## src/rtl/mc_scheduler_if.sv

```systemverilog
// mc_scheduler_if: host load/result handshake plus the broadcast core bus of the scheduler
interface mc_scheduler_if #(
  parameter int NCORES = 4,
  parameter int LOG_NCORES = 2,
  parameter int LOGT = 9,
  parameter int PATH_W = 10,
  parameter int ACC_W = 27
);
  logic [17:0] load_data;
  logic load_valid;
  logic load_ready;
  logic [PATH_W-1:0] sigma_addr;
  logic [LOGT-1:0] mu_addr;
  logic [17:0] write_data;
  logic sigma_we;
  logic mu_we;
  logic pp_switch;
  logic start;
  logic [NCORES-1:0] core_done;
  logic [NCORES*ACC_W-1:0] core_acc;
  logic [ACC_W+LOG_NCORES-1:0] result;
  logic result_valid;
  logic result_ready;
  logic busy;
  logic timeout;
  modport master (
    output load_data, load_valid, core_done, core_acc, result_ready,
    input load_ready, sigma_addr, mu_addr, write_data, sigma_we, mu_we, pp_switch, start,
    result, result_valid, busy, timeout
  );
  modport slave (
    input load_data, load_valid, core_done, core_acc, result_ready,
    output load_ready, sigma_addr, mu_addr, write_data, sigma_we, mu_we, pp_switch, start,
    result, result_valid, busy, timeout
  );
endinterface

```

## src/rtl/mc_scheduler.sv

```systemverilog
// mc_scheduler: loads ping-pong tables into a bank of MC cores, runs them and sums their results
module mc_scheduler #(
  parameter int NCORES = 4,
  parameter int LOG_NCORES = 2,
  parameter int LOGT = 9,
  parameter int PATH_W = 10,
  parameter int ACC_W = 27,
  parameter int TIMEOUT = 4096
) (
  input logic clk,
  input logic rst,
  mc_scheduler_if.slave bus
);
  localparam int CNT_W = PATH_W + 1;
  localparam int WD_W = $clog2(TIMEOUT + 1);
  localparam int RES_W = ACC_W + LOG_NCORES;
  typedef enum logic [1:0] {IDLE, RUN, SUM, OUT} state_t;
  state_t state;
  logic [CNT_W-1:0] cnt;
  logic buf_full;
  logic xfer;
  logic last;
  logic go;
  logic [NCORES-1:0] mask;
  logic [NCORES-1:0] mask_n;
  logic [WD_W-1:0] wdog;
  logic [LOG_NCORES-1:0] idx;
  assign bus.load_ready = ~buf_full & ~rst;
  assign xfer = bus.load_valid & bus.load_ready;
  assign last = cnt == CNT_W'((1 << PATH_W) + (1 << LOGT) - 1);
  // start only once the final mu write has landed, so the switch never flips under it
  assign go = (state == IDLE) & buf_full & ~bus.mu_we;
  assign mask_n = mask | bus.core_done;
  assign bus.busy = state != IDLE;
  // load engine: sigma words first, then mu words, written one cycle after transfer
  always_ff @(posedge clk)
    if (rst) begin
      cnt <= '0;
      buf_full <= 1'b0;
      bus.sigma_we <= 1'b0;
      bus.mu_we <= 1'b0;
      bus.sigma_addr <= '0;
      bus.mu_addr <= '0;
      bus.write_data <= '0;
    end else begin
      bus.sigma_we <= xfer & ~cnt[PATH_W];
      bus.mu_we <= xfer & cnt[PATH_W];
      if (xfer) begin
        bus.sigma_addr <= cnt[PATH_W-1:0];
        bus.mu_addr <= cnt[LOGT-1:0];
        bus.write_data <= bus.load_data;
        cnt <= last ? '0 : cnt + CNT_W'(1);
      end
      buf_full <= (buf_full & ~go) | (xfer & last);
    end
  // run FSM: start the bank, collect done flags with a watchdog, then sum and hand off
  always_ff @(posedge clk)
    if (rst) begin
      state <= IDLE;
      bus.pp_switch <= 1'b0;
      bus.start <= 1'b0;
      bus.result <= '0;
      bus.result_valid <= 1'b0;
      bus.timeout <= 1'b0;
      mask <= '0;
      wdog <= '0;
      idx <= '0;
    end else begin
      bus.start <= go;
      case (state)
        IDLE: if (go) begin
          bus.pp_switch <= ~bus.pp_switch;
          mask <= '0;
          wdog <= '0;
          state <= RUN;
        end
        RUN: begin
          mask <= mask_n;
          wdog <= wdog + WD_W'(1);
          if (&mask_n) begin
            state <= SUM;
            idx <= '0;
            bus.result <= '0;
          end else if (wdog == WD_W'(TIMEOUT - 1)) begin
            bus.timeout <= 1'b1;
            state <= IDLE;
          end
        end
        SUM: begin
          bus.result <= bus.result + RES_W'(bus.core_acc[idx*ACC_W +: ACC_W]);
          idx <= idx + LOG_NCORES'(1);
          if (idx == LOG_NCORES'(NCORES - 1)) begin
            state <= OUT;
            bus.result_valid <= 1'b1;
          end
        end
        OUT: if (bus.result_ready) begin
          bus.result_valid <= 1'b0;
          state <= IDLE;
        end
        default: state <= IDLE;
      endcase
    end
endmodule

```

## src/flat_wrapper.sv

```systemverilog
// flat-port wrapper written by rule: the top's interface ports become plain ports
module mc_scheduler_flat 
#(
  parameter int NCORES = 4,
  parameter int LOG_NCORES = 2,
  parameter int LOGT = 9,
  parameter int PATH_W = 10,
  parameter int ACC_W = 27,
  parameter int TIMEOUT = 4096
)
  (clk, rst, bus_load_data, bus_load_valid, bus_core_done, bus_core_acc, bus_result_ready, bus_load_ready, bus_sigma_addr, bus_mu_addr, bus_write_data, bus_sigma_we, bus_mu_we, bus_pp_switch, bus_start, bus_result, bus_result_valid, bus_busy, bus_timeout);
  mc_scheduler_if #(.NCORES(NCORES), .LOG_NCORES(LOG_NCORES), .LOGT(LOGT), .PATH_W(PATH_W), .ACC_W(ACC_W)) bus_i ();
  input logic clk;
  input logic rst;
  input wire logic [$bits(bus_i.load_data)-1:0] bus_load_data;
  input wire logic [$bits(bus_i.load_valid)-1:0] bus_load_valid;
  input wire logic [$bits(bus_i.core_done)-1:0] bus_core_done;
  input wire logic [$bits(bus_i.core_acc)-1:0] bus_core_acc;
  input wire logic [$bits(bus_i.result_ready)-1:0] bus_result_ready;
  output wire logic [$bits(bus_i.load_ready)-1:0] bus_load_ready;
  output wire logic [$bits(bus_i.sigma_addr)-1:0] bus_sigma_addr;
  output wire logic [$bits(bus_i.mu_addr)-1:0] bus_mu_addr;
  output wire logic [$bits(bus_i.write_data)-1:0] bus_write_data;
  output wire logic [$bits(bus_i.sigma_we)-1:0] bus_sigma_we;
  output wire logic [$bits(bus_i.mu_we)-1:0] bus_mu_we;
  output wire logic [$bits(bus_i.pp_switch)-1:0] bus_pp_switch;
  output wire logic [$bits(bus_i.start)-1:0] bus_start;
  output wire logic [$bits(bus_i.result)-1:0] bus_result;
  output wire logic [$bits(bus_i.result_valid)-1:0] bus_result_valid;
  output wire logic [$bits(bus_i.busy)-1:0] bus_busy;
  output wire logic [$bits(bus_i.timeout)-1:0] bus_timeout;
  assign bus_i.load_data = bus_load_data;
  assign bus_i.load_valid = bus_load_valid;
  assign bus_i.core_done = bus_core_done;
  assign bus_i.core_acc = bus_core_acc;
  assign bus_i.result_ready = bus_result_ready;
  assign bus_load_ready = bus_i.load_ready;
  assign bus_sigma_addr = bus_i.sigma_addr;
  assign bus_mu_addr = bus_i.mu_addr;
  assign bus_write_data = bus_i.write_data;
  assign bus_sigma_we = bus_i.sigma_we;
  assign bus_mu_we = bus_i.mu_we;
  assign bus_pp_switch = bus_i.pp_switch;
  assign bus_start = bus_i.start;
  assign bus_result = bus_i.result;
  assign bus_result_valid = bus_i.result_valid;
  assign bus_busy = bus_i.busy;
  assign bus_timeout = bus_i.timeout;
  mc_scheduler #(.NCORES(NCORES), .LOG_NCORES(LOG_NCORES), .LOGT(LOGT), .PATH_W(PATH_W), .ACC_W(ACC_W), .TIMEOUT(TIMEOUT)) u_core (.clk(clk), .rst(rst), .bus(bus_i));
endmodule
```

## config.mk

```make
export PLATFORM = asap7
export DESIGN_NAME = mc_scheduler_flat
export DESIGN_NICKNAME = d
export VERILOG_FILES = /design/src/rtl/mc_scheduler_if.sv /design/src/rtl/mc_scheduler.sv /design/src/flat_wrapper.sv
export SDC_FILE = /design/constraint.sdc
export NUM_CORES = 1
export LEC_CHECK = 0
export ABC_AREA = 1
export BUFFER_PORTS_ARGS = -buffer_cell BUFx2_ASAP7_75t_R
export CORE_AREA = 1 1 21.6 13.6
export CORNER = TC
export DETAILED_ROUTE_END_ITERATION = 10
export DIE_AREA = 0 0 22.6 14.6
export MAX_ROUTING_LAYER = M5
export PLACE_DENSITY = 0.82
export SETUP_SLACK_MARGIN = 15.0
export SYNTH_ARGS = -nofsm -noshare
export SYNTH_HDL_FRONTEND = slang
export SYNTH_SLANG_ARGS = --single-unit
```

## constraint.sdc

```tcl
# times in ps, capacitances in fF
create_clock -name clk -period 500 [get_ports clk]
set_input_delay 25 -clock clk [delete_from_list [all_inputs] [get_ports clk]]
set_output_delay 25 -clock clk [all_outputs]
set_load 1 [all_outputs]
```

==> results.yml <==
floorplan:
  start_util: 0.568
  die_x_um: 22.6
  core_sq_um: 256
  row_count: 46
  ios: 208
  dieArea_sq_um: 330
  die_y_um: 14.6
synth:
  syn_area_per_cell_sq_um: 0.108
  yosysWarnings: 1
  ys_seq_elements: 96
  syn_area_sq_um: 145
  synthFlopType: "DFFHQNx1"
  yosysTopAreaCellShare: 0.193
  yosysMostFrequentCell: "NAND2x1"
  synth_cell_types: 35
  synthArstFlopShare: 0
  ys_seq_area_frac: 0.193
  syn-num-nets: 1473
  yosys-top-cells-count: "223 x NAND2x1, 219 x INVx1, 178 x AOI21x1, 133 x OAI21x1, 98 x NOR2x1"
  syn_inst: 1338
  synth_area_leader_cell: "DFFHQNx1"
  synth_area_leaders: "DFFHQNx1 19%, AOI21x1 14%, NAND2x1 13%, OAI21x1 11%, INVx1 6.6%"
setup_path:
  criticalPathCategory: "flop to flop"
  end_kind: "flop"
  required_ps: 554
  arrival_ps: 538
  worst-r2r-cell-count: 15
  startpoint_type: "flop"
  crit_fanout: 35
detailed_routing:
  drt_wl_total_um: 3320
  drc: 0
  drt-initial-drc-count: 233
  dr.pass1.iters: 4
  via_count: 11702
  dr_wl_m3_um: 1470
  detail-route-antenna-nets: 0
  vias_per_cell: 7.10
  m4_length_um: 398
  post_drt_wl_per_cell_um: 2.01
  wl_m2_um: 1310
finish:
  fin_nets: 1687
  final_cells: 1649
  ff_latch_area_sq_um: 28.1
  post-route-util: 0.635
  antenna_cells: 0
  drive_gt1_frac: 0.308
  areaGrowthSynthToFinish_pct: 11.9
  nFillCells: 1357
  multi_input_area_sq_um: 99.0
timing:
  setup_viol: 0
  hold_viol: 0
  setup_ws_ps: 15.6
  max_slew_margin: 0.459
  fin_setup_tns_ps: 0
  maxSlewViolCount: 0
  rsz0062_at_grt: "true"
  worst_clock_skew_ps: 5.72
  finalCritPeriodShare: 0.969
  period_needed_ps: 484
  fmax_mhz: 2060
  tightest_slew_ps: 173
power_and_ir_drop:
  total_power_mw: 1.13
  leakage_nw: 148
  powerDensity_nw_per_um2: 6940
  ir_worst_vdd_uv: 2160
global_route:
  gr-total-overflow: 0
  grt_use_total: 0.160
  grt_pass1_vias: 11020
  grt_first_pass_wirelength_um: 5310
  grt_max_degree: 69
clock_network:
  cts_max_level: 3
  clkLatencyLatePin_ps: 70
  postCtsSetupBuffers: 0
  cts_buffers: 9
  cts_sinks: 96
  tritoncts: "done"
  cts_root_buffer: "BUFx4"
  clk_path_buf_depth: 2
  cts.clk_slew.worst_paths_ps: 35
placement:
  post-place-ws_ps: 42.7
  gp_congestion: 0.686
  port_buffers: 207
  place_inst: 1591
  dp_hpwl_um: 2660
min_path:
  hold_class: "primary input to flop"
  whs_path_depth: 4
flow_run:
  drv_cap: 0
outcome:
  status: "completed"
final timing paths:
path,slack [ps],to,from
min reg2reg,53,u_core.bus.sigma_we,u_core.cnt[10]
min,2,u_core.bus.write_data[8],bus_load_data[8]
max,16,u_core.bus.result[25],u_core.idx[0]
max reg2reg,16,u_core.bus.result[25],u_core.idx[0]
power by group:
| part | internal (mW) | total (mW) | switching (mW) | leakage (nW) |
|---|---|---|---|---|
| combinational | 0.237 | 0.706 | 0.469 | 125 |
| clock | 0.0533 | 0.140 | 0.0862 | 2.15 |
| sequential | 0.262 | 0.281 | 0.0190 | 21.4 |
metrics by stage:
stage / area (sq um) / hold slack, ps
after global placement: 157 / 49.9
after floorplan: 145 / 28.3
final: 162 / 2.36
after detailed placement: 157 / 50.1
after global routing: 162 / 1.01
after CTS: 162 / 1.68
timing repair:
| action | CTS | global route |
|---|---|---|
| gates resized for setup | 0 | 2 |
| hold endpoints to repair | 25 | 0 |
| hold buffers | 42 | 0 |
| setup endpoints to repair | 0 | 4 |
worst max-delay path, cell delays in order (launching register included):
cell	delay, ps
DFFHQNx3	82
BUFx6f	36
BUFx6f	33
NAND2x1	49
NAND2x1	16
NOR2x1	15
OAI21x1	17
NAND2x2	27
NOR2x2	27
NAND2x2	22
NOR2x2	19
NAND2x1	20
NOR2x2	17
NOR3x1	18
OAI21x1	14
AOI21x1	15
cell families after synthesis:
| family | share of synthesized area |
|---|---|
| buffers and inverters | 0.126 |
| AOI/OAI and AO/OA | 0.331 |
| xor gates and xnor gates | 0.00231 |
| and+or+nand+nor | 0.346 |
| DFF | 0.193 |
| adders and majority gates | 0.00141 |
area by class of cell:
class | count | share of cell area
well taps | 92 | 0.0165
inverters | 231 | 0.0639
multi-input cells | 947 | 0.610
flip-flops and latches | 96 | 0.173
repair buffers | 267 | 0.125
clock buffers | 12 | 0.00835
clock inverters | 4 | 0.00377
cells in the final DEF (no fill, tap or decap), drive strengths merged, types with 2 or more instances in the layout:
master	Yosys	routed
AND4	2	2
DFFHQN	96	96
OAI21	133	133
BUF	64	279
NAND2	261	261
AND3	42	42
NOR2	128	128
OA211	11	11
AND2	46	46
OR3	6	6
NAND3	10	10
NOR3	7	7
OA21	45	45
INV	231	234
AND5	2	2
OR2	9	9
AOI21	178	178
AO32	7	7
AO21	55	55
metal layers:
| metal | track usage | share of wire | up-vias |
|---|---|---|---|
| M1 | - | - | 4680 |
| M3 | 0.226 | 0.44 | 754 |
| M2 | 0.304 | 0.39 | 6111 |
| M7 | - | 0 | - |
| M4 | 0.0392 | 0.12 | 157 |
| M6 | - | 0 | 0 |
| M5 | 0.0319 | 0.042 | 0 |
sequential cells by signal, summed over array words and instances, names as in the netlist, 2 cells and up:
| signal | cells |
|---|---|
| u_core.bus.result | 29 |
| u_core.bus.sigma_addr | 10 |
| u_core.bus.write_data | 18 |
| u_core.cnt | 11 |
| u_core.idx | 2 |
| u_core.mask | 4 |
| u_core.state | 2 |
| u_core.wdog | 13 |
No activity file was read; power rests on OpenSTA's default activity.
